--- src/rtl/regfile_wb_arbiter.sv ---
// Round-robin arbiter sharing the register file write port among ALU, load and JAL
// writeback sources, with a destination-register scoreboard for decode hazard detection.
module regfile_wb_arbiter #(
  parameter int DW       = 32,
  parameter int AW       = 5,
  parameter int LINK_REG = 31
) (
  input  logic          clk,
  input  logic          rst_n,
  input  logic          alu_valid,
  output logic          alu_ready,
  input  logic [AW-1:0] alu_rd,
  input  logic [DW-1:0] alu_wd,
  input  logic          mem_valid,
  output logic          mem_ready,
  input  logic [AW-1:0] mem_rd,
  input  logic [DW-1:0] mem_wd,
  input  logic          jal_valid,
  output logic          jal_ready,
  input  logic [DW-1:0] jal_wd,
  input  logic          rsv_en,
  input  logic [AW-1:0] rsv_rd,
  input  logic [AW-1:0] rs,
  input  logic [AW-1:0] rt,
  output logic          hz_a,
  output logic          hz_b,
  output logic          rf_we,
  output logic [AW-1:0] rf_rd,
  output logic [DW-1:0] rf_wd
);

  // state   | meaning
  // PTR_ALU | search order ALU, MEM, JAL
  // PTR_MEM | search order MEM, JAL, ALU
  // PTR_JAL | search order JAL, ALU, MEM
  typedef enum logic [1:0] {
    PTR_ALU = 2'd0,
    PTR_MEM = 2'd1,
    PTR_JAL = 2'd2
  } ptr_t;

  localparam logic [AW-1:0] LINK = AW'(LINK_REG);

  ptr_t             ptr, ptr_next;
  logic [2**AW-1:0] sb, sb_next;
  logic             grant_alu, grant_mem, grant_jal;
  logic             fire;
  logic [AW-1:0]    win_rd;
  logic [DW-1:0]    win_wd;

  always_ff @(posedge clk or negedge rst_n) begin
    if (!rst_n) ptr <= PTR_ALU;
    else        ptr <= ptr_next;
  end

  always_comb begin
    grant_alu = 1'b0;
    grant_mem = 1'b0;
    grant_jal = 1'b0;
    ptr_next  = ptr;
    case (ptr)
      PTR_MEM: begin
        if (mem_valid)      grant_mem = 1'b1;
        else if (jal_valid) grant_jal = 1'b1;
        else if (alu_valid) grant_alu = 1'b1;
      end
      PTR_JAL: begin
        if (jal_valid)      grant_jal = 1'b1;
        else if (alu_valid) grant_alu = 1'b1;
        else if (mem_valid) grant_mem = 1'b1;
      end
      default: begin
        if (alu_valid)      grant_alu = 1'b1;
        else if (mem_valid) grant_mem = 1'b1;
        else if (jal_valid) grant_jal = 1'b1;
      end
    endcase
    if (grant_alu) ptr_next = PTR_MEM;
    if (grant_mem) ptr_next = PTR_JAL;
    if (grant_jal) ptr_next = PTR_ALU;
  end

  // readies are forced low while reset is asserted, independent of the clock
  assign alu_ready = grant_alu & rst_n;
  assign mem_ready = grant_mem & rst_n;
  assign jal_ready = grant_jal & rst_n;
  assign fire      = grant_alu | grant_mem | grant_jal;

  always_comb begin
    win_rd = alu_rd;
    win_wd = alu_wd;
    if (grant_mem) begin
      win_rd = mem_rd;
      win_wd = mem_wd;
    end
    if (grant_jal) begin
      win_rd = LINK;
      win_wd = jal_wd;
    end
  end

  always_ff @(posedge clk or negedge rst_n) begin
    if (!rst_n) begin
      rf_we <= 1'b0;
      rf_rd <= '0;
      rf_wd <= '0;
    end else if (fire) begin
      rf_we <= (win_rd != '0);
      rf_rd <= win_rd;
      rf_wd <= win_wd;
    end else begin
      rf_we <= 1'b0;
    end
  end

  // clear before set so a same-edge reservation of the retiring register survives
  always_comb begin
    sb_next = sb;
    if (fire) sb_next[win_rd] = 1'b0;
    if (rsv_en && (rsv_rd != '0)) sb_next[rsv_rd] = 1'b1;
    sb_next[0] = 1'b0;
  end

  always_ff @(posedge clk or negedge rst_n) begin
    if (!rst_n) sb <= '0;
    else        sb <= sb_next;
  end

  assign hz_a = (rs != '0) & sb[rs];
  assign hz_b = (rt != '0) & sb[rt];

endmodule
--- config.mk ---
export PLATFORM = asap7
export DESIGN_NAME = regfile_wb_arbiter
export DESIGN_NICKNAME = d
export VERILOG_FILES = /design/src/rtl/regfile_wb_arbiter.sv
export SDC_FILE = /design/constraint.sdc
export NUM_CORES = 1
export LEC_CHECK = 0
export BUFFER_PORTS_ARGS = -buffer_cell BUFx4_ASAP7_75t_R
export CAP_MARGIN = 20
export CORE_MARGIN = 0.75
export CORE_UTILIZATION = 41
export CORNER = BC
export DETAILED_ROUTE_END_ITERATION = 16
export PLACE_DENSITY = 0.69
export SYNTH_ARGS = -nofsm -noshare
export SYNTH_HDL_FRONTEND = slang
export SYNTH_SLANG_ARGS = --single-unit
export TNS_END_PERCENT = 10
--- constraint.sdc ---
# times in ps, capacitances in fF
create_clock -name clk -period 190 [get_ports clk]
set_input_delay 38 -clock clk [delete_from_list [all_inputs] [get_ports clk]]
set_output_delay 38 -clock clk [all_outputs]
set_load 1 [all_outputs]
--- asap7_excerpts/config.mk ---
# From asap7/config.mk (excerpt)
# A value set with ?= is a default, which the design's own settings replace.
export DONT_USE_CELLS          = *x1p*_ASAP7* *xp*_ASAP7*
export DONT_USE_CELLS          += SDF* ICG*
export PLACE_DENSITY ?= 0.60
export MIN_ROUTING_LAYER       ?= M2
export MIN_CLK_ROUTING_LAYER   ?= M4
export MAX_ROUTING_LAYER       ?= M7
--- asap7_excerpts/tech.lef ---
# From asap7/lef/asap7_tech_1x_201209.lef (excerpt)
LAYER M1
  TYPE ROUTING ;
  DIRECTION VERTICAL ;
  PITCH 0.036 ;
  WIDTH 0.018 ;
END M1
LAYER M2
  TYPE ROUTING ;
  DIRECTION HORIZONTAL ;
  WIDTH 0.018 ;
  PITCH 0.045 0.036 ;
END M2
LAYER M3
  TYPE ROUTING ;
  DIRECTION VERTICAL ;
  PITCH 0.036 ;
  WIDTH 0.018 ;
END M3
LAYER M4
  TYPE ROUTING ;
  DIRECTION HORIZONTAL ;
  PITCH 0.048 ;
  WIDTH 0.024 ;
END M4
LAYER M5
  TYPE ROUTING ;
  DIRECTION VERTICAL ;
  PITCH 0.048 ;
  WIDTH 0.024 ;
END M5
LAYER M6
  TYPE ROUTING ;
  DIRECTION HORIZONTAL ;
  PITCH 0.064 ;
  WIDTH 0.032 ;
END M6
LAYER M7
  TYPE ROUTING ;
  DIRECTION VERTICAL ;
  PITCH 0.064 ;
  WIDTH 0.032 ;
  TYPE ROUTING ;
  DIRECTION VERTICAL ;
END M7
# From asap7/lef/asap7sc7p5t_28_R_1x_220121a.lef (excerpt)
SITE asap7sc7p5t
  CLASS CORE ;
  SIZE 0.054 BY 0.270 ;
END asap7sc7p5t
--- asap7_excerpts/setRC.tcl ---
# From asap7/setRC.tcl (excerpt)
# kohm/um and fF/um, for estimates until the routed wires are extracted.
set_layer_rc -layer M2 -resistance 4.62311E-02 -capacitance 1.84542E-01
set_layer_rc -layer M3 -resistance 3.63251E-02 -capacitance 1.53955E-01
set_layer_rc -layer M4 -resistance 2.03083E-02 -capacitance 1.89434E-01
set_layer_rc -layer M5 -resistance 1.93005E-02 -capacitance 1.71593E-01
set_layer_rc -layer M6 -resistance 1.18619E-02 -capacitance 1.76146E-01
set_layer_rc -layer M7 -resistance 1.25311E-02 -capacitance 1.47030E-01
set_wire_rc -signal -resistance 3.23151E-02 -capacitance 1.73323E-01
set_wire_rc -clock -resistance 5.13971E-02 -capacitance 1.44549E-01
--- asap7_excerpts/cells.lib ---
/* Parts of the Liberty data used for synthesis and timing (excerpt, values as in the source). It
   holds, for a selection of cell families, the type with the most total area after synthesis. It
   also covers part of the worst setup path after layout. Delay tables are given for some arcs of
   that path, cut to the rows and columns near its slews and loads. Where several tables fit an
   arc's edges, the slowest sets its delay; tables that set no delay on this path are left out. All
   files have the units and conditions of the first. Everything else is left out. */
/* asap7/lib/NLDM/asap7sc7p5t_AO_RVT_FF_nldm_211120.lib.gz */
library (asap7sc7p5t_AO_RVT_FF_nldm_211120) {
  delay_model : table_lookup;
  capacitive_load_unit (1,ff);
  leakage_power_unit : "1pW";
  time_unit : "1ps";
  voltage_unit : "1V";
  input_threshold_pct_fall : 50;
  input_threshold_pct_rise : 50;
  nom_temperature : 0;
  nom_voltage : 0.77;
  output_threshold_pct_fall : 50;
  output_threshold_pct_rise : 50;
  slew_lower_threshold_pct_fall : 10;
  slew_lower_threshold_pct_rise : 10;
  slew_upper_threshold_pct_fall : 90;
  slew_upper_threshold_pct_rise : 90;
  operating_conditions (PVT_0P77V_0C) {
    process : 1;
    temperature : 0;
    voltage : 0.77;
  }
  cell (AO21x1_ASAP7_75t_R) {
    area : 0.08748;
    leakage_power () {
      value : 82.0151;
    }
    pin (Y) {
      direction : output;
      function : "(A1 * A2) + (B)";
    }
    pin (A1) {
      direction : input;
      capacitance : 0.620008;
      rise_capacitance : 0.620008;
      fall_capacitance : 0.611597;
    }
    pin (A2) {
      direction : input;
      capacitance : 0.634173;
      rise_capacitance : 0.634173;
      fall_capacitance : 0.634001;
    }
    pin (B) {
      direction : input;
      capacitance : 0.634463;
      rise_capacitance : 0.626818;
      fall_capacitance : 0.634463;
    }
  }
}
/* asap7/lib/NLDM/asap7sc7p5t_INVBUF_RVT_FF_nldm_220122.lib.gz */
library (asap7sc7p5t_INVBUF_RVT_FF_nldm_211120) {
  lu_table_template (delay_template_7x7_x1) {
    variable_1 : input_net_transition;
    variable_2 : total_output_net_capacitance;
  }
  cell (BUFx6f_ASAP7_75t_R) {
    area : 0.1458;
    pin (Y) {
      direction : output;
      function : "A";
      timing () {
        related_pin : "A";
        timing_sense : positive_unate;
        timing_type : combinational;
        cell_fall (delay_template_7x7_x1) {
          index_1 ("5, 10, 20");
          index_2 ("2.88, 5.76");
          values ( \
            "11.6621, 13.293", \
            "13.3651, 14.9841", \
            "16.4406, 18.0847" \
          );
        }
      }
    }
    pin (A) {
      direction : input;
      capacitance : 1.33316;
      rise_capacitance : 1.33316;
      fall_capacitance : 1.32962;
    }
  }
  cell (INVx1_ASAP7_75t_R) {
    area : 0.04374;
    leakage_power () {
      value : 32.6162;
    }
    pin (Y) {
      direction : output;
      function : "!A";
    }
    pin (A) {
      direction : input;
      capacitance : 0.683716;
      rise_capacitance : 0.683678;
      fall_capacitance : 0.683716;
    }
  }
}
/* asap7/lib/NLDM/asap7sc7p5t_OA_RVT_FF_nldm_211120.lib.gz */
library (asap7sc7p5t_OA_RVT_FF_nldm_211120) {
  lu_table_template (delay_template_7x7_x1) {
    variable_1 : input_net_transition;
    variable_2 : total_output_net_capacitance;
  }
  cell (OA211x2_ASAP7_75t_R) {
    area : 0.11664;
    leakage_power () {
      value : 109.87;
    }
    pin (Y) {
      direction : output;
      function : "(A1 * B * C) + (A2 * B * C)";
      timing () {
        related_pin : "B";
        timing_sense : positive_unate;
        timing_type : combinational;
        when : "(A1 * A2 * C)";
        cell_fall (delay_template_7x7_x1) {
          index_1 ("5, 10, 20");
          index_2 ("1.44, 2.88");
          values ( \
            "25.5709, 28.4498", \
            "27.1545, 30.0301", \
            "30.2822, 33.1619" \
          );
        }
      }
    }
    pin (A1) {
      direction : input;
      capacitance : 0.541166;
      rise_capacitance : 0.536639;
      fall_capacitance : 0.541166;
    }
    pin (A2) {
      direction : input;
      capacitance : 0.570419;
      rise_capacitance : 0.570067;
      fall_capacitance : 0.570419;
    }
    pin (B) {
      direction : input;
      capacitance : 0.437017;
      rise_capacitance : 0.437017;
      fall_capacitance : 0.430291;
    }
    pin (C) {
      direction : input;
      capacitance : 0.447261;
      rise_capacitance : 0.447261;
      fall_capacitance : 0.439142;
    }
  }
}
/* asap7/lib/NLDM/asap7sc7p5t_SIMPLE_RVT_FF_nldm_211120.lib.gz */
library (asap7sc7p5t_SIMPLE_RVT_FF_nldm_250407) {
  lu_table_template (delay_template_7x7) {
    variable_1 : input_net_transition;
    variable_2 : total_output_net_capacitance;
  }
  cell (NAND2x1_ASAP7_75t_R) {
    area : 0.08748;
    pin (Y) {
      direction : output;
      function : "(!A) + (!B)";
      timing () {
        related_pin : "A";
        timing_sense : negative_unate;
        timing_type : combinational;
        cell_fall (delay_template_7x7) {
          index_1 ("10, 20, 40");
          index_2 ("0.72, 1.44");
          values ( \
            "6.52672, 8.19198", \
            "7.63134, 9.55224", \
            "8.94421, 11.3913" \
          );
        }
      }
    }
    pin (A) {
      direction : input;
      capacitance : 1.07898;
      rise_capacitance : 1.07898;
      fall_capacitance : 1.04531;
    }
    pin (B) {
      direction : input;
      capacitance : 1.08055;
      rise_capacitance : 1.07894;
      fall_capacitance : 1.08055;
    }
  }
  cell (OR3x1_ASAP7_75t_R) {
    area : 0.08748;
    pin (Y) {
      direction : output;
      function : "(A) + (B) + (C)";
      timing () {
        related_pin : "B";
        timing_sense : positive_unate;
        timing_type : combinational;
        cell_fall (delay_template_7x7) {
          index_1 ("5, 10");
          index_2 ("0.72, 1.44");
          values ( \
            "19.2169, 21.7814", \
            "20.2748, 22.8326" \
          );
        }
      }
    }
    pin (A) {
      direction : input;
      capacitance : 0.653695;
      rise_capacitance : 0.653695;
      fall_capacitance : 0.652467;
    }
    pin (B) {
      direction : input;
      capacitance : 0.613187;
      rise_capacitance : 0.60146;
      fall_capacitance : 0.613187;
    }
    pin (C) {
      direction : input;
      capacitance : 0.646268;
      rise_capacitance : 0.633163;
      fall_capacitance : 0.646268;
    }
  }
}
/* asap7/lib/NLDM/asap7sc7p5t_SEQ_RVT_FF_nldm_220123.lib */
library (asap7sc7p5t_SEQ_RVT_FF_nldm_220123) {
  lu_table_template (delay_template_7x7) {
    variable_1 : input_net_transition;
    variable_2 : total_output_net_capacitance;
  }
  cell (DFFASRHQNx1_ASAP7_75t_R) {
    area : 0.37908;
    leakage_power () {
      value : 190.671;
    }
    pin (QN) {
      direction : output;
      function : "IQN";
      timing () {
        related_pin : "CLK";
        timing_sense : non_unate;
        timing_type : rising_edge;
        cell_rise (delay_template_7x7) {
          index_1 ("10, 20");
          index_2 ("1.44, 2.88, 5.76");
          values ( \
            "42.001, 47.8334, 57.5094", \
            "44.7092, 50.5411, 60.2201" \
          );
        }
      }
    }
    pin (CLK) {
      direction : input;
      capacitance : 0.503152;
      rise_capacitance : 0.503152;
      fall_capacitance : 0.502958;
    }
    pin (D) {
      direction : input;
      capacitance : 0.623429;
      rise_capacitance : 0.623429;
      fall_capacitance : 0.620511;
    }
    pin (RESETN) {
      direction : input;
      capacitance : 0.802909;
      rise_capacitance : 0.802909;
      fall_capacitance : 0.800303;
    }
    pin (SETN) {
      direction : input;
      capacitance : 1.16446;
      rise_capacitance : 1.16211;
      fall_capacitance : 1.16446;
    }
    ff (IQN,IQNN) {
      clear : "!SETN";
      clocked_on : "CLK";
      next_state : "!D";
      preset : "!RESETN";
    }
  }
}
-- Use of the excerpt's cells after synthesis
- cells by type (cell ; number ; total area (µm²)):
    DFFASRHQNx1 ; 71 ; 26.915
    OA211x2 ; 101 ; 11.781
    AO21x1 ; 71 ; 6.211
    INVx1 ; 88 ; 3.849
    NAND2x1 ; 36 ; 3.149
    OR3x1 ; 19 ; 1.662
    BUFx6f ; 7 ; 1.021
    other types (25) ; 221 ; 22.293
    total ; 614 ; 76.880

-- Worst setup path after layout, arc by arc
Extracted parasitics: loads include the wires, and delays are computed at the effective capacitance, not at the whole load.
- kind: register to output
- clock arrival at the launching flip-flop: 48.0 ps
- arc by arc (cell ; timing arc ; transitions ; input wire delay (ps) ; input slew (ps) ; fanout ; load capacitance (fF) ; arc delay (ps)):
    DFFASRHQNx1 ; CLK to QN ; rise to rise ; 0.0 ; 18.3 ; 3 ; 4.22 ; 54.3
    NAND2x1 ; A to Y ; rise to fall ; 0.6 ; 36.5 ; 1 ; 0.61 ; 8.3
    OA211x2 ; B to Y ; fall to fall ; 0.1 ; 13.4 ; 1 ; 0.83 ; 27.0
    OR3x1 ; C to Y ; fall to fall ; 0.1 ; 9.5 ; 1 ; 0.66 ; 20.3
    AND3x1 ; B to Y ; fall to fall ; 0.0 ; 8.1 ; 1 ; 0.70 ; 11.8
    OR3x1 ; B to Y ; fall to fall ; 0.0 ; 6.0 ; 1 ; 0.63 ; 19.1
    AND2x2 ; B to Y ; fall to fall ; 0.0 ; 8.0 ; 1 ; 1.38 ; 14.8
    BUFx6f ; A to Y ; fall to fall ; 0.1 ; 7.1 ; 1 ; 1.13 ; 11.4
- data arrival time: 216.1 ps
- data required time: 152.0 ps
- path slack: -64.1 ps

==> key figures <==
Status
  – Status: complete, but fails checks
  – Violated checks: setup timing

Min path
  – WHS Path Cells: 3
  – Hold Path Class: in2reg

Layout
  – Share of cells above drive strength 1: 0.507
  – Layout Cells excl Fill: 1025
  – Most frequent cells in the layout: BUFx4 (174), OA211x2 (101), INVx1 (88)
  – Area of the multi-input gates: 42.6 um^2
  – Commonest non-fill, non-tap cell in the layout: BUFx4
  – Nets@finish: 1047
  – Post-route cell area: 109 um^2
  – P&R area growth vs syn: 42.3%
  – Seq. cell area: 26.9 um^2
  – FILL cells: 1032
  – Diode count: 0

Floorplanning
  – Die height: 15.2 um
  – Die ar.: 231 um^2
  – Die W: 15.2 um
  – I/O Pins: 170
  – Row cnt: 50
  – Core area: 184 um^2
  – Initial Utilization: 0.417

STA
  – Final hold vios: 0
  – Clk_skew: 2.71 ps
  – Final WS setup: -64.1 ps
  – Slew Viols, Final: 0
  – Hold slack final: between 10 and 15 ps
  – Slew @ Worst Pin: 83.7 ps
  – Max Fclk: around 3.9 GHz
  – Slew margin rel.: 0.739
  – RSZ-0062 raised after global routing: true
  – Fin crit share: 1.34
  – Setup violations, final: 74
  – Fin crit period: 254 ps

Global routing
  – GR Overflow Total: 0
  – Vias in the first global route: 7026
  – Wire length of the first global-routing pass: 3330 um
  – Global Route Usage Sum: 0.113
  – Pin count of the biggest net entering global routing: 40

Synthesis
  – Ys Warns: 1
  – Syn_area_per_cell: 0.125 um^2
  – Post-synth top area share: 0.350
  – Post-Synthesis Cell Area: between 70 and 80 um^2
  – FF+latch count, synth: 71
  – Mapped Cells: 614
  – Synth unique cells: 32
  – Top cells by area, synth: DFFASRHQNx1 (35%), OA211x2 (15%), AO21x1 (8.1%)
  – Area leader, netlist: DFFASRHQNx1
  – Sequential area share after synthesis: 0.350

Place
  – # port buffers: between 150 and 200
  – Pre-CTS setup slack: -42.8 ps
  – Post-DP HPWL: roughly 1700 um
  – Cells after DPL: 984
  – GPL Wtd Cong: between 0.5 and 0.6
  – Placed cell areas: 104 um^2

Worst setup path
  – R2R depth: 10
  – Arrival time worst endpoint: approximately 220 ps
  – CP Class: reg2out
  – Setup crit end kind: output port
  – Req. time, crit path: about 150 ps
  – CP startpoint kind: flop
  – Critical path peak fanout: 3

Clock tree
  – Clock sink count: 71
  – CTS root buffer: BUFx4
  – CTS tree: built
  – H-tree depth: 3
  – Worst-path clk slew: 18 ps
  – Clock tree buffer depth: 2
  – CTS Buf Count: 9
  – Worst-Skew Late Latency: 48 ps

Routing
  – Residual DRC: 0
  – Initial DRC count: 213
  – First-pass DRT Iterations: 4
  – Routed Antenna Nets: 0
  – Via density: 7.09
  – WL/cell: 2.13 um
  – DR vias: 7264
  – Post-Route WL: between 2000 and 2500 um

Power and ir drop
  – Final Power: between 0.002 and 0.0025 W
  – Max rail drop VDD: 5880 uV
  – Static Leak: ~64 nW
  – Power per cell area: 21400 nW/um^2

Job
  – Max_cap viols: 0
-- final cells by class --
cell class / count / share of cell area
Inverter: 90 / 0.0364
Clock inverter: 3 / 0.00226
Tie cell: 71 / 0.0284
Multi-Input combinational cell: 407 / 0.390
Tap cell: 100 / 0.0266
Sequential cell: 71 / 0.246
Clock buffer: 13 / 0.0164
Timing Repair Buffer: 270 / 0.254
-- worst max-delay path, cell delays in order, from the launching register on --
cell	delay, ps
DFFASRHQNx1	54
NAND2x1	8
OA211x2	27
OR3x1	20
AND3x1	12
OR3x1	19
AND2x2	15
BUFx6f	11
-- cells in the mapped netlist, drive strengths merged --
master and number:
DFFASRHQN 71, AO32 5, AND3 28, AOI221 1, AOI211 1, AOI22 6, OA211 101, INV 90
OR2 34, OA21 14, AO211 3, OAI22 2, AND2 13, AOI21 4, AND4 7, OR4 16
OAI21 11, NAND2 36, TIEHI 1, AO21 74, AO22 14, NOR2 7, AO221 10, OR3 19
BUF 46
-- worst paths after layout --
path	startpoint	endpoint	slack, ps
min reg2reg	rf_rd[2]$_DFFE_PN0P_	rf_rd[2]$_DFFE_PN0P_	40
min	rsv_rd[0]	sb[31]$_DFF_PN0_	11
min in group asynchronous	rst_n	rf_wd[14]$_DFFE_PN0P_	12
max reg2reg	ptr[1]$_DFFE_PN0P_	sb[2]$_DFF_PN0_	-46
max in group asynchronous	rst_n	sb[21]$_DFF_PN0_	114
max	sb[31]$_DFF_PN0_	hz_a	-64
-- registers in the layout, indices dropped and copies added, names as in the netlist --
| register | flops |
|---|---|
| rf_wd | 32 |
| sb | 31 |
| rf_rd | 5 |
| ptr | 2 |
| rf_we | 1 |
-- logic make-up after synthesis --
kind of cell / after synthesis / synth area share
flip-flops: 71 / 0.350
AND/OR/NAND/NOR: 160 / 0.187
other: 1 / 0.000569
buffers and inverters: 136 / 0.103
AO/OA/AOI/OAI: 246 / 0.360
-- where the power goes --
part,internal (W),switching (W)
registers,0.000673,0.0000767
clock network,0.000252,0.000213
logic,0.000658,0.000471
total,0.00158,0.000761
-- layer usage --
layer,routed length [um],vias to the layer above,GRT usage
M1,-,2749,-
M2,716,3886,0.219
M3,1100,531,0.238
M4,281,98,0.0602
M5,85,0,0.0340
M6,0,0,0
M7,0,-,0
-- timing repair --
item | 4_1_cts | 5_1_grt
setup endpoints to repair | 74 | 74
gates cloned | 0 | 6
endpoints found under the hold margin | 10 | 0
pin swaps | 51 | 34
hold buffers | 3 | 0
setup buffers | 11 | 6
resized for setup | 22 | 18
-- per-stage QoR --
| stage | util | TNS (ps) |
|---|---|---|
| 4_1_cts | 0.584 | -2166 |
| 6_report | 0.593 | -2224 |
| 3_3_place_gp | 0.563 | -1483 |
| 2_1_floorplan | - | -1265 |
| 3_5_place_dp | 0.563 | -1588 |
| 5_1_grt | 0.593 | -2520 |
Power figures use the tool's default switching activity.
